===== config.mk =====
export PLATFORM = ihp-sg13g2
export DESIGN_NAME = iccm_port_arbiter
export DESIGN_NICKNAME = d
export VERILOG_FILES = /design/src/rtl/iccm_arb_pkg.sv /design/src/rtl/iccm_prog_fifo.sv /design/src/rtl/iccm_port_arbiter.sv
export SDC_FILE = /design/constraint.sdc
export NUM_CORES = 1
export LEC_CHECK = 0
export ABC_CLOCK_PERIOD_IN_PS = 3700
export BUFFER_PORTS_ARGS = -buffer_cell sg13g2_buf_2
export CAP_MARGIN = 40
export CORE_MARGIN = 25
export CORE_UTILIZATION = 31
export DETAILED_ROUTE_END_ITERATION = 16
export HOLD_SLACK_MARGIN = 0.03
export MAX_ROUTING_LAYER = Metal4
export SETUP_SLACK_MARGIN = 0.05
export SLEW_MARGIN = 5
export SYNTH_ARGS = -nofsm -noshare
export SYNTH_HDL_FRONTEND = slang
export SYNTH_SLANG_ARGS = --single-unit

===== constraint.sdc =====
create_clock -name clk_i -period 3.7 [get_ports clk_i]
set_input_delay 0.555 -clock clk_i [delete_from_list [all_inputs] [get_ports clk_i]]
set_output_delay 0.555 -clock clk_i [all_outputs]
set_load 0.02 [all_outputs]

===== src/rtl/iccm_arb_pkg.sv =====
// ============================================================================
//  Module      : iccm_arb_pkg
//  Description : Shared types for the ICCM port arbiter (mode, grant, beat).
//  Revision    : 1.0 - initial release
// ============================================================================
`default_nettype none

package iccm_arb_pkg;

  // Word-address width carried by a programming beat; the arbiter's AW must match.
  localparam int ICCM_AW = 14;

  typedef enum logic [1:0] {
    ARB_RUN   = 2'd0,
    ARB_PROG  = 2'd1,
    ARB_DRAIN = 2'd2
  } arb_state_e;

  typedef enum logic [1:0] {
    GNT_NONE  = 2'd0,
    GNT_FETCH = 2'd1,
    GNT_WRITE = 2'd2
  } grant_e;

  typedef struct packed {
    logic [ICCM_AW-1:0] addr;
    logic [31:0]        wdata;
  } prog_beat_t;

endpackage

`default_nettype wire


===== src/rtl/iccm_prog_fifo.sv =====
// ============================================================================
//  Module      : iccm_prog_fifo
//  Description : Synchronous FIFO of programming beats; wrap-bit pointers.
//  Revision    : 1.0 - initial release
// ============================================================================
`default_nettype none

module iccm_prog_fifo
  import iccm_arb_pkg::*;
#(
  parameter int DEPTH = 4
) (
  input  logic       clk_i,
  input  logic       rst_ni,
  input  logic       push_i,
  input  logic       pop_i,
  input  prog_beat_t data_i,
  output logic       full_o,
  output logic       empty_o,
  output prog_beat_t head_o
);

  localparam int PW = $clog2(DEPTH);

  logic [PW:0] wr_q, wr_d;
  logic [PW:0] rd_q, rd_d;
  logic        push_ok;
  logic        pop_ok;
  prog_beat_t  buf_q [DEPTH];

  // Full/empty come straight from the pointer registers, so ready never
  // depends on a same-cycle pop.
  assign empty_o = (wr_q == rd_q);
  assign full_o  = (wr_q[PW] != rd_q[PW]) && (wr_q[PW-1:0] == rd_q[PW-1:0]);
  assign head_o  = buf_q[rd_q[PW-1:0]];

  assign push_ok = push_i && !full_o;
  assign pop_ok  = pop_i && !empty_o;

  always_comb begin
    wr_d = wr_q;
    rd_d = rd_q;
    if (push_ok) wr_d = wr_q + 1'b1;
    if (pop_ok)  rd_d = rd_q + 1'b1;
  end

  always_ff @(posedge clk_i or negedge rst_ni) begin
    if (!rst_ni) begin
      wr_q <= '0;
      rd_q <= '0;
    end else begin
      wr_q <= wr_d;
      rd_q <= rd_d;
    end
  end

  always_ff @(posedge clk_i) begin
    if (push_ok) buf_q[wr_q[PW-1:0]] <= data_i;
  end

endmodule

`default_nettype wire


===== src/rtl/iccm_port_arbiter.sv =====
// ============================================================================
//  Module      : iccm_port_arbiter
//  Description : Shares the single-port ICCM between programming writes and
//                instruction fetch. Optional write checksum: ICCM_PROG_CSUM_EN.
//  Revision    : 1.0 - initial release
// ============================================================================
`default_nettype none

module iccm_port_arbiter
  import iccm_arb_pkg::*;
#(
  parameter int AW         = ICCM_AW,
  parameter int FIFO_DEPTH = 4,
  parameter int STARVE_MAX = 8
) (
  input  logic          clk_i,
  input  logic          rst_ni,
  input  logic          prog_mode_i,
  input  logic          prog_valid_i,
  output logic          prog_ready_o,
  input  logic [AW-1:0] prog_addr_i,
  input  logic [31:0]   prog_wdata_i,
  input  logic          fetch_req_i,
  output logic          fetch_gnt_o,
  input  logic [AW-1:0] fetch_addr_i,
  output logic          fetch_rvalid_o,
  output logic [31:0]   fetch_rdata_o,
  output logic          mem_req_o,
  output logic          mem_we_o,
  output logic [AW-1:0] mem_addr_o,
  output logic [31:0]   mem_wdata_o,
  input  logic [31:0]   mem_rdata_i,
  output logic          prog_done_o,
  output logic [31:0]   prog_csum_o
);

  localparam int SW = $clog2(STARVE_MAX + 1);

  arb_state_e    state_q, state_d;
  grant_e        grant;
  logic [SW-1:0] starve_q, starve_d;
  logic          rvalid_q;
  logic          starved;
  logic          fifo_full, fifo_empty;
  prog_beat_t    fifo_in, fifo_head;

  assign fifo_in = '{addr: prog_addr_i, wdata: prog_wdata_i};

  iccm_prog_fifo #(
    .DEPTH (FIFO_DEPTH)
  ) u_fifo (
    .clk_i   (clk_i),
    .rst_ni  (rst_ni),
    .push_i  (prog_valid_i),
    .pop_i   (grant == GNT_WRITE),
    .data_i  (fifo_in),
    .full_o  (fifo_full),
    .empty_o (fifo_empty),
    .head_o  (fifo_head)
  );

  assign starved = (starve_q == SW'(STARVE_MAX));

  always_comb begin
    state_d     = state_q;
    grant       = GNT_NONE;
    prog_done_o = 1'b0;
    starve_d    = starve_q;
    case (state_q)
      ARB_RUN: begin
        // Entering PROG suppresses any access this cycle.
        if (prog_mode_i)                                 state_d = ARB_PROG;
        else if (fetch_req_i && !fifo_full && !starved)  grant   = GNT_FETCH;
        else if (!fifo_empty)                            grant   = GNT_WRITE;
      end
      ARB_PROG: begin
        if (!prog_mode_i) state_d = ARB_DRAIN;
        if (!fifo_empty)  grant   = GNT_WRITE;
      end
      ARB_DRAIN: begin
        if (prog_mode_i) begin
          state_d = ARB_PROG;
        end else if (fifo_empty) begin
          state_d     = ARB_RUN;
          prog_done_o = 1'b1;
        end
        if (!fifo_empty) grant = GNT_WRITE;
      end
      default: state_d = ARB_RUN;
    endcase
    if (grant == GNT_WRITE)                      starve_d = '0;
    else if (grant == GNT_FETCH && !fifo_empty)  starve_d = starve_q + SW'(1);
  end

  always_ff @(posedge clk_i or negedge rst_ni) begin
    if (!rst_ni) begin
      state_q  <= ARB_RUN;
      starve_q <= '0;
      rvalid_q <= 1'b0;
    end else begin
      state_q  <= state_d;
      starve_q <= starve_d;
      rvalid_q <= (grant == GNT_FETCH);
    end
  end

  assign prog_ready_o   = !fifo_full;
  assign fetch_gnt_o    = (grant == GNT_FETCH);
  assign fetch_rvalid_o = rvalid_q;
  assign fetch_rdata_o  = mem_rdata_i;
  assign mem_req_o      = (grant != GNT_NONE);
  assign mem_we_o       = (grant == GNT_WRITE);
  assign mem_addr_o     = (grant == GNT_WRITE) ? fifo_head.addr :
                          (grant == GNT_FETCH) ? fetch_addr_i   : '0;
  assign mem_wdata_o    = (grant == GNT_WRITE) ? fifo_head.wdata : '0;

`ifdef ICCM_PROG_CSUM_EN
  logic [31:0] csum_q, csum_d;

  always_comb begin
    csum_d = csum_q;
    if (state_q == ARB_RUN && state_d == ARB_PROG) csum_d = '0;
    else if (grant == GNT_WRITE)                   csum_d = csum_q + fifo_head.wdata;
  end

  always_ff @(posedge clk_i or negedge rst_ni) begin
    if (!rst_ni) csum_q <= '0;
    else         csum_q <= csum_d;
  end

  assign prog_csum_o = csum_q;
`else
  assign prog_csum_o = '0;
`endif

endmodule

`default_nettype wire

== After elaboration in Yosys (flattened, before gate mapping) ==
Memories as Yosys holds them, arrays and structs flattened.
Index checks and enable logic that the tools add are counted.
Widths: inputs -> output; s select.
Cells by class
  muxes and demuxes: 19
  equal/unequal tests: 11
  reductions and logical operators: 14
  add/subtract/negate cells: 3
Operators with widths (number)
  $mux 32: 1
  $mux 14: 2
  $mux 2: 7
  $mux 4: 2
  $add 3x1->3 const B: 2
  $logic_and 1x1->1: 6
  $pmux 2 s3: 1
  $mux 1: 5
  $add 4x1->4 const B: 1
  $eq 2x1->1 const B: 2
  $eq 2x2->1 const B: 2
  $eq 4x4->1 const B: 1
  $ne 2x2->1 const B: 2
  $pmux 2 s2: 1
  $reduce_bool 2->1: 2
  $eq 3x3->1: 1
  $logic_not 1->1: 3
  $ne 3x3->1 const B: 1
  $reduce_and 3->1: 1
  $eq 2x2->1: 1
  $logic_not 2->1: 1
  $reduce_or 2->1: 1
  $ne 1x1->1: 1
Word-level totals
  memories kept: 1
  bits of input ports: 97
  logic and storage cells: 53
  bits in writable memories: 184
  output and inout port bits: 116
  register bits: 13
Memories
  u_fifo.buf_q: words 4, bits a word 46, rd ports 1, clocked after memory_dff 0, write ports 1, RTL line iccm_prog_fifo.sv:29  | prog_beat_t buf_q [DEPTH];

== Logic depth before layout (Yosys ltp) ==
Gate-level depths: netlist of run 1.
  depth in word-level cells: 12
  depth in mapped cells: 9

== Hierarchy ==
From an unflattened synthesis of run 1, not the netlist that was laid out.
Second synthesis, totals
  cell total of the unflattened synthesis: 721
  area total of the unflattened synthesis: 17819.1 um^2
Modules (own cells, without submodules)
  iccm_prog_fifo: cells each 485, area an instance 15371.6 um^2, times used 1
  iccm_port_arbiter: cells each 236, area an instance 2447.6 um^2, times used 1

== Worst setup path after synthesis of run 1 ==
OpenSTA, ideal clock, no wires.
  path type: input-to-output
  from: in fetch_req_i
  to: out mem_addr_o[10]
  stages: 6
  data required time: 3.145 ns
  buffers on the path: 2
  data arrival time: 1.191 ns
  setup slack: 1.954 ns
  path through: inv_1 -> a21oi_1 -> nand4_1 -> buf_2 -> buf_2 -> o21ai_1
On the way
  cells in the longest elaborated chain, start to end: 8
Ends and longest elaborated chain
  start: declaration: RTL line iccm_port_arbiter.sv:23  | input logic fetch_req_i,
  $logic_and 1x1->1 (*) (2 in series): RTL line iccm_port_arbiter.sv:73  | else if (fetch_req_i && !fifo_full && !starved) grant = GNT_FETCH;
  $mux 2 (*): RTL line iccm_port_arbiter.sv:73
  $mux 2 (*): RTL line iccm_port_arbiter.sv:72  | if (prog_mode_i) state_d = ARB_PROG;
  $pmux 2 s2 (*): RTL line iccm_port_arbiter.sv:69  | case (state_q)
  $eq 2x1->1: RTL line iccm_port_arbiter.sv:114  | (grant == GNT_FETCH) ? fetch_addr_i : '0;
  $mux 14: RTL line iccm_port_arbiter.sv:114
  $mux 14 (*): RTL line iccm_port_arbiter.sv:113  | assign mem_addr_o = (grant == GNT_WRITE) ? fifo_head.addr :
  end: declaration: RTL line iccm_port_arbiter.sv:30  | output logic [AW-1:0] mem_addr_o,
Mark *: on every way between the ends. The rest lies on a longest branch, timed or not.

== Worst setup path in the final report of run 1 ==
  from: reg u_fifo.wr_q[1]
  to: out mem_wdata_o[22]
On the way
  cells in the longest elaborated chain, start to end: 10
Ends and longest elaborated chain
  start: declaration: RTL line iccm_prog_fifo.sv:25  | logic [PW:0] wr_q, wr_d;
  start signal: assignment: RTL line iccm_prog_fifo.sv:52  | wr_q <= wr_d;
  $eq 2x2->1: RTL line iccm_prog_fifo.sv:34  | assign full_o = (wr_q[PW] != rd_q[PW]) && (wr_q[PW-1:0] == rd_q[PW-1:0]);
  $logic_and 1x1->1: RTL line iccm_prog_fifo.sv:34
  $logic_not 1->1: RTL line iccm_port_arbiter.sv:73
  $logic_and 1x1->1 (2 in series): RTL line iccm_port_arbiter.sv:73
  $mux 2: RTL line iccm_port_arbiter.sv:73
  $mux 2: RTL line iccm_port_arbiter.sv:72
  $pmux 2 s2 (*): RTL line iccm_port_arbiter.sv:69
  $eq 2x2->1 (*): RTL line iccm_port_arbiter.sv:115  | assign mem_wdata_o = (grant == GNT_WRITE) ? fifo_head.wdata : '0;
  $mux 32 (*): RTL line iccm_port_arbiter.sv:115
  end: declaration: RTL line iccm_port_arbiter.sv:31  | output logic [31:0] mem_wdata_o,
Marks and branches as above.

==> results of run 1 <==
==> flip-flops by register name (all words and copies together) (netlist names) <==
| name | cells |
|---|---|
| starve_q | 4 |
| u_fifo.buf_q | 184 |
| state_q | 2 |
| u_fifo.rd_q | 3 |
| fetch_rvalid_o | 1 |
| u_fifo.wr_q | 3 |
==> layout make-up <==
| class | count | area share (%) |
|---|---|---|
| sequential | 197 | 46.9 |
| tie | 216 | 7.62 |
| multi-input combinational | 347 | 30.3 |
| inverter | 23 | 0.618 |
| clock inverter | 5 | 0.132 |
| timing repair buffer | 172 | 7.11 |
| clock buffer | 49 | 7.31 |
==> layout by cell type (no fill, tap or decap), drive strengths merged <==
cell,netlist,layout
or2,4,4
nand2,19,19
xor2,3,3
dfrbpq,197,197
tielo,1,32
nand3,2,2
nand3b,2,2
a21o,4,4
and3,2,2
mux4,46,46
buf,107,221
inv,23,28
nor2b,2,2
nor4,1,1
o21ai,19,19
and2,33,33
nor2,4,4
a21oi,4,4
mux2,184,184
tiehi,1,184
xnor2,7,7
nor3,5,5
a221oi,1,1
nand4,3,3
nand2b,2,2
==> worst max-delay path, stage by stage, from the launching register on <==
cell and delay [ns]:
dfrbpq_1 0.27, xor2_1 0.18, nor2_1 0.10, a221oi_1 0.41, buf_1 0.21, buf_1 0.22
buf_1 0.20, and2_1 0.12, buf_2 0.10
==> path summary, 6_finish.rpt <==
| path | startpoint | end | slack, ns | cells past startpoint |
|---|---|---|---|---|
| setup / recovery | u_fifo.wr_q[1]$_DFFE_PN0P_ | mem_wdata_o[22] | 0.95 | 8 |
| min in group asynchronous | rst_ni | fetch_rvalid_o$_DFF_PN0_ | 0.42 | 1 |
| max in group asynchronous | rst_ni | starve_q[3]$_DFFE_PN0P_ | 2.99 | 2 |
| hold reg to reg | u_fifo.wr_q[2]$_DFFE_PN0P_ | u_fifo.wr_q[2]$_DFFE_PN0P_ | 0.29 | 1 |
| hold / removal | u_fifo.wr_q[2]$_DFFE_PN0P_ | u_fifo.wr_q[2]$_DFFE_PN0P_ | 0.29 | 1 |
| setup reg to reg | u_fifo.wr_q[1]$_DFFE_PN0P_ | u_fifo.buf_q[0][18]$_DFFE_PP_ | 1.64 | 8 |
==> routing by layer <==
layer / vias up / global-route usage (%)
Metal5: - / -
Metal4: 0 / 0.0472
Metal3: 19 / 8.41
Metal2: 2478 / 11.4
Metal1: 2978 / -
==> through the flow <==
stage / hold WS (ns) / area, µm²
3_5_place_dp: 0.286 / 19000
4_1_cts: 0.294 / 20600
6_report: 0.289 / 20600
3_3_place_gp: 0.288 / 19000
5_1_grt: 0.305 / 20600
2_1_floorplan: 0.268 / 18900
==> logic make-up after synthesis <==
| logic type | share of synthesized area (%) |
|---|---|
| other cells | 0.0835 |
| buf+inv | 8.57 |
| mux | 29.3 |
| xor+xnor | 0.835 |
| flops | 55.5 |
| compound gates | 1.58 |
| simple gates | 4.10 |
==> power groups by stage <==
stage	Combinational [µW]	Sequential (µW)	Clock (µW)
floorplan	2650	4580	0
CTS	3230	4720	1990
detailed placement	3210	4750	0
global route	3450	4800	2090
finish	3150	4700	1960
global placement	3190	4730	0
==> summary.md, run 1 <==
| Metric | Value |
|---|---|
| Main flop type after synthesis | dfrbpq_1 |
| CP arrival | 2.20 ns |
| Clock-pin slew on the worst setup and hold paths | 0.03 ns |
| Crit path max fanout | 8 |
| N_diodes | 0 |
| Post-CTS Hold Buffers | 0 |
| Sink Count | 197 |
| Tcrit/Tclk final | 74.3% |
| TritonRoute pass-1 iters | 4 |
| Commonest cells post-synth | dfrbpq_1 (197), mux2_1 (184), buf_1 (74), mux4_1 (46), and2_1 (33) |
| Setup violations, final | 0 |
| WP data required | 3.14 ns |
| CTS resizes | 0 |
| Die width | 287 µm |
| Multi-input gate area | 6220 µm² |
| Worst skew pair latency | 0.37 ns |
| Initial antenna violation count | 0 |
| Post-Route WL | 30700 µm |
| Slew headroom | 76.5% |
| Net Switching | 2380 µW |
| Clk_skew | 0.00544 ns |
| WL Metal2 | 16400 µm |
| Internal | 7430 µW |
| Final Core Density | 37.2% |
| Seq pwr share | 47.9% |
| Hpwl dp | 23500 µm |
| Register area | 9650 µm² |
| Final Critical Period | 2.75 ns |
| Final Max Slew Viols | 0 |
| Core Box Area | 55300 µm² |
| Outcome | complete, but fails checks |
| Hold crit path type | reg -> reg |
| Register area share after synthesis | 55.5% |
| Top Layer Used | Metal4 |
| Dpl ws | 1.14 ns |
| Critical path endpoint category | output port |
| Failing checks | fanout limit |
| Max-fanout violation count | 1 |
| Port Buffer Count | 116 |
| DRC errors left | 0 |
| Placed cells | 955 |
| Max VDD drop | 2.84 mV |
| Crit Path Category | reg -> out |
| H-tree levels | 5 |
| Total global routing overflow | 0 |
| Clock buffer depth | 3 |
| Syn-to-layout area delta | 18.3% |
| Vias per inst | 5.43 |
| Max Freq | 364 MHz |
| CTS Buf Count | 49 |
| DR WL Metal4 | 92 µm |
| I/O pins | 213 |
| Core Rows | 62 |
| Most common cell in the netlist | dfrbpq_1 |
| Die ar. | 82200 µm² |
| Synth Register Bits | 197 |
| Filler cells | 3356 |
| Syn Inst Count | 676 |
| Final non-filler cell total | 1009 |
| Final setup margin | 0.949 ns |
| Yosys cell types | 32 |
| PwrDens | 477 nW/µm² |
| Setup TNS | 0 ns |
| Worst-Margin Slew | 0.590 ns |
| Vias in the first global route | 6289 |
| RePlAce Congestion | 0.639 |
| Metal3 wire length | 14200 µm |
| Yosys warns | 1 |
| N_taps | 0 |
| Die Y | 287 µm |
| Total track usage | 6.77% |
| CTS root buffer | buf_8 |
| Postcts setup bufs | 0 |
| Unrepaired setup endpoints after global routing | no |
| Area leader, netlist | dfrbpq_1 |
| DR vias | 5475 |
| Top cells by area, synth | dfrbpq_1 (56%), mux2_1 (19%), mux4_1 (10%) |
| Avg WL per Cell | 30.4 µm |
| Post-synth top area share | 55.5% |
| Initial Utilization | 31.4% |
| 1st-iter DRT viols | 184 |
| CTS tree | built |
| Mapped Area | 17400 µm² |
| CP startpoint kind | flip-flop |
| Leakage power total | 2.31 µW |
| Switching Share | 24.2% |
| Gate power share | 32.1% |
| First-pass GRT wire length | 46100 µm |
| Clock network fraction of total power | 19.9% |
| Syn avg cell area | 25.7 µm² |
| Overall Power | 9810 µW |
| Max cap viols | 0 |
| Post-route ant nets | 0 |
| Largest net degree at the start of global routing | 17 |
| Final Hold Viols | 0 |
| Layout net count | 1103 |
| Share of layout cells above drive strength 1 | 16.9% |
Note: power is estimated with default switching activity, not from simulation.
==> run 2: changes to the inputs <==
ABC_CLOCK_PERIOD_IN_PS = 2350   (was 3700)
clock period = 2.35 ns   (was 3.7 ns; I/O delays follow)
==> summary.md, run 2 (synthesis gave the netlist of run 1 again) <==
| Metric | Value |
|---|---|
| Die width | 287 µm |
| CTS tree | built |
| Clock network fraction of total power | 19.7% |
| WP data required | 2.00 ns |
| Core Box Area | 55300 µm² |
| Placed Area | 19200 µm² |
| Total global routing overflow | 0 |
| Delay of the slowest critical-path stage | 0.34 ns |
| Hpwl dp | 23600 µm |
| DRC errors left | 0 |
| Worst skew pair latency | 0.37 ns |
| Setup TNS | 0 ns |
| CP Buf/Inv Count | 3 |
| DR vias | 5496 |
| H-tree levels | 5 |
| Slew headroom | 71.2% |
| Initial Utilization | 31.4% |
| Max Freq | 477 MHz |
| Vias in the first global route | 6193 |
| Multi-input gate area | 6220 µm² |
| Port Buffer Count | 116 |
| RePlAce Congestion | 0.640 |
| Worst-Margin Slew | 0.722 ns |
| Net Switching | 3750 µW |
| Critical path's slowest cell | buf_1 |
| Max-fanout violation count | 1 |
| Max VDD drop | 10.1 mV |
| TritonRoute pass-1 iters | 4 |
| First-pass GRT wire length | 45700 µm |
| Vias per inst | 5.39 |
| Final Core Density | 37.5% |
| Failing checks | fanout limit |
| Hold crit path type | in -> reg |
| Final Hold Viols | 0 |
| Clock-pin slew on the worst setup and hold paths | 0.03 ns |
| Worst-path cell chain | buf_1 > buf_2 > mux4_1 > and2_1 > buf_2 |
| CP arrival | 1.74 ns |
| Crit Path Category | reg -> out |
| Initial antenna violation count | 0 |
| Most common cell after layout, fill and taps aside | dfrbpq_1 |
| Final setup margin | 0.254 ns |
| Clock buffer depth | 3 |
| Most frequent cells in the layout | dfrbpq_1 (196), mux2_1 (184), tiehi (184), buf_2 (136), mux4_1 (46) |
| Tcrit/Tclk final | 89.2% |
| Switching Share | 24.1% |
| CP startpoint kind | flip-flop |
| PwrDens | 749 nW/µm² |
| 1st-iter DRT viols | 206 |
| Seq pwr share | 47.7% |
| Final Max Slew Viols | 0 |
| Sink Count | 197 |
| CTS Buf Count | 49 |
| Die Y | 287 µm |
| Max cap viols | 0 |
| Grt Metal3 use | 8.26% |
| Register area | 9650 µm² |
| Filler cells | 3360 |
| Post-route ant nets | 0 |
| Leakage power total | 2.31 µW |
| Avg WL per Cell | 30.3 µm |
| I/O pins | 213 |
| Finished Cell Area | 20800 µm² |
| Core Rows | 62 |
| Outcome | complete, but fails checks |
| Syn-to-layout area delta | 19.5% |
| Post-CTS Hold Buffers | 0 |
| Die ar. | 82200 µm² |
| Layout net count | 1113 |
| Most Used Layer, Global Route | Metal2 |
| Metal2 GRT Util | 11.8% |
| Final Critical Period | 2.10 ns |
| Post-Route WL | 30900 µm |
| Unrepaired setup endpoints after global routing | no |
| Setup violations, final | 0 |
| Max reg flops | 184 |
| Most used cell, CP | buf_2 |
| Dpl ws | 0.320 ns |
| Hold_ws | 0.116 ns |
| Metal4 Usage GRT | 0.0472% |
| Crit path max fanout | 8 |
| CTS root buffer | buf_8 |
| Largest net degree at the start of global routing | 17 |
| Critical path endpoint category | output port |
| Internal | 11800 µW |
| Share of layout cells above drive strength 1 | 19.4% |
| Total track usage | 6.82% |
| Critical path's top delay family | buffers and inverters |
| N_taps | 0 |
| Gate power share | 32.6% |
| N_diodes | 0 |
| Clk_skew | 0.00615 ns |
==> run 2: worst paths after layout <==
path | startpoint | endpoint | slack [ns] | cells after the start
max | u_fifo.rd_q[0]$_DFFE_PN0P_ | mem_wdata_o[21] | 0.25 | 5
min | prog_mode_i | state_q[1]$_DFFE_PN0P_ | 0.12 | 2
max reg2reg | u_fifo.wr_q[1]$_DFFE_PN0P_ | u_fifo.buf_q[3][16]$_DFFE_PP_ | 0.48 | 7
min reg2reg | u_fifo.rd_q[2]$_DFFE_PN0P_ | u_fifo.rd_q[2]$_DFFE_PN0P_ | 0.29 | 1
max in group asynchronous | rst_ni | u_fifo.rd_q[0]$_DFFE_PN0P_ | 1.83 | 2
min in group asynchronous | rst_ni | fetch_rvalid_o$_DFF_PN0_ | 0.21 | 1
==> run 2: final cells by class <==
type | count | area share [%]
Clock buffer | 49 | 7.24
Timing Repair Buffer | 182 | 8.00
Sequential cell | 197 | 46.5
Inverter | 23 | 0.612
Tie cell | 216 | 7.55
Clock inverter | 5 | 0.131
Multi-Input combinational cell | 347 | 30.0
==> run 2: power groups by stage <==
| stage | Combinational [µW] | Clock, µW | Sequential, µW |
|---|---|---|---|
| after detailed placement | 5120 | 0 | 7480 |
| after CTS | 5180 | 3140 | 7440 |
| after global routing | 5530 | 3290 | 7570 |
| after floorplan | 4170 | 0 | 7210 |
| final | 5070 | 3070 | 7410 |
| after global placement | 5090 | 0 | 7460 |
==> run 2: timing repair <==
action	in CTS	in global routing
setup endpoints to repair	24	42
pin swaps	2	0
setup buffers	1	2
resized for setup	3	4
==> run 2: per-stage QoR <==
| step | cells | power [µW] |
|---|---|---|
| after global routing | 1019 | 16400 |
| after detailed placement | 962 | 12600 |
| final | 1019 | 15600 |
| after CTS | 1017 | 15800 |
| after floorplan | 890 | 11400 |
| after global placement | 962 | 12600 |
==> run 2: layer usage <==
metal,share of wire (%),wire length (µm),up-vias
Metal2,54,16600,2462
Metal3,46,14100,34
Metal1,-,-,3000
Metal5,0,0,-
Metal4,0.39,120,0
==> run 3: changes to the inputs <==
RECOVER_POWER = 50   (was unset)
==> summary.md, run 3 (synthesis gave the netlist of run 1 again) <==
| Metric | Value |
|---|---|
| Layout net count | 1113 |
| H-tree levels | 5 |
| Core Rows | 62 |
| Max Freq | 479 MHz |
| Max cap viols | 0 |
| Post-Route WL | 30900 µm |
| Final Critical Period | 2.09 ns |
| CTS tree | built |
| DRC errors left | 0 |
| Crit Path Category | reg -> out |
| Unrepaired setup endpoints after global routing | no |
| Die width | 287 µm |
| Final Hold Viols | 0 |
| Total track usage | 6.82% |
| Post-CTS Hold Buffers | 0 |
| Worst-path cell chain | buf_1 > buf_2 > mux4_1 > and2_1 > buf_2 |
| 1st-iter DRT viols | 214 |
| Max-fanout violation count | 1 |
| Final Max Slew Viols | 0 |
| CTS Buf Count | 49 |
| Delay of the slowest critical-path stage | 0.34 ns |
| Die ar. | 82200 µm² |
| WP data required | 2.00 ns |
| TritonRoute pass-1 iters | 4 |
| Port Buffer Count | 116 |
| Setup violations, final | 0 |
| Share of layout cells above drive strength 1 | 18.0% |
| Placed Area | 19200 µm² |
| Sink Count | 197 |
| N_diodes | 0 |
| Dpl ws | 0.320 ns |
| Initial Utilization | 31.4% |
| Vias per inst | 5.40 |
| Hpwl dp | 23600 µm |
| Total global routing overflow | 0 |
| Worst skew pair latency | 0.37 ns |
| CTS root buffer | buf_8 |
| First-pass GRT wire length | 45700 µm |
| Initial antenna violation count | 0 |
| Critical path endpoint category | output port |
| Clk_skew | 0.00551 ns |
| Hold crit path type | in -> reg |
| Tcrit/Tclk final | 88.8% |
| Final setup margin | 0.264 ns |
| Hold_ws | 0.117 ns |
| Max reg flops | 184 |
| Die Y | 287 µm |
| Largest net degree at the start of global routing | 17 |
| PwrDens | 749 nW/µm² |
| I/O pins | 213 |
| Core Box Area | 55300 µm² |
| Crit path max fanout | 8 |
| CP arrival | 1.73 ns |
| Finished Cell Area | 20700 µm² |
| Avg WL per Cell | 30.3 µm |
| Post-route ant nets | 0 |
| N_taps | 0 |
| Most frequent cells in the layout | dfrbpq_1 (196), mux2_1 (184), tiehi (184), buf_2 (125), buf_1 (50) |
| Syn-to-layout area delta | 19.2% |
| Worst-Margin Slew | 0.736 ns |
| Most used cell, CP | buf_2 |
| Clock buffer depth | 3 |
| Critical path's slowest cell | buf_1 |
| Max VDD drop | 10.1 mV |
| CP startpoint kind | flip-flop |
| DR vias | 5498 |
| RePlAce Congestion | 0.640 |
| Leakage power total | 2.31 µW |
| Clock-pin slew on the worst setup and hold paths | 0.03 ns |
| Slew headroom | 70.7% |
| Outcome | complete, but fails checks |
| Failing checks | fanout limit |
| Vias in the first global route | 6193 |
| Most common cell after layout, fill and taps aside | dfrbpq_1 |
| Setup TNS | 0 ns |
| Overall Power | 15500 µW |
-- run 3: per-stage QoR --
step | instances | util [%]
6_report | 1019 | 37.4
5_1_grt | 1019 | 37.4
4_1_cts | 1017 | 37.5
3_5_place_dp | 962 | 34.7
3_3_place_gp | 962 | 34.7
2_1_floorplan | 890 | -
-- run 3: where the power goes --
part	switching, µW	internal, µW	total [µW]
clock	1040	2030	3070
combinational	2130	2910	5040
sequential	579	6830	7410
-- run 3: layer usage --
| layer | part of all wire [%] | track usage (%) | routed length, µm | up-vias |
|---|---|---|---|---|
| Metal1 | - | - | - | 3005 |
| Metal2 | 54 | 11.8 | 16700 | 2466 |
| Metal3 | 46 | 8.26 | 14100 | 27 |
| Metal4 | 0.27 | 0.0472 | 83 | 0 |
| Metal5 | 0 | - | 0 | - |
-- run 3: final cells by class --
| class | count | area, µm² |
|---|---|---|
| Clock inverter | 5 | 27.2 |
| Inverter | 23 | 125 |
| Timing Repair Buffer | 182 | 1630 |
| Tie cell | 216 | 1570 |
| Multi-Input combinational cell | 347 | 6210 |
| Sequential cell | 197 | 9650 |
| Fill cell | 3370 | 34600 |
| Clock buffer | 49 | 1500 |
-- run 3: critical path: cells and delay by family, from the launching register on --
| kind | cells | cell delay (ns) |
|---|---|---|
| buffers and inverters | 3 | 0.73 |
| muxes | 1 | 0.28 |
| and+or+nand+nor | 1 | 0.08 |
| DFF | 1 | 0.26 |
-- run 3: repair_timing --
action,in CTS,in global routing
setup endpoints to repair,24,42
setup buffers,1,2
pin swaps,2,0
resized for setup,3,4
-- run 3: worst paths after layout --
kind | from | endpoint | slack [ns] | cells after the start
max in group asynchronous | rst_ni | u_fifo.rd_q[0]$_DFFE_PN0P_ | 1.75 | 2
hold reg to reg | u_fifo.rd_q[2]$_DFFE_PN0P_ | u_fifo.rd_q[2]$_DFFE_PN0P_ | 0.29 | 1
min in group asynchronous | rst_ni | fetch_rvalid_o$_DFF_PN0_ | 0.29 | 1
setup / recovery | u_fifo.rd_q[0]$_DFFE_PN0P_ | mem_wdata_o[21] | 0.26 | 5
hold / removal | prog_mode_i | state_q[1]$_DFFE_PN0P_ | 0.12 | 2
setup reg to reg | u_fifo.wr_q[1]$_DFFE_PN0P_ | u_fifo.buf_q[3][16]$_DFFE_PP_ | 0.44 | 7
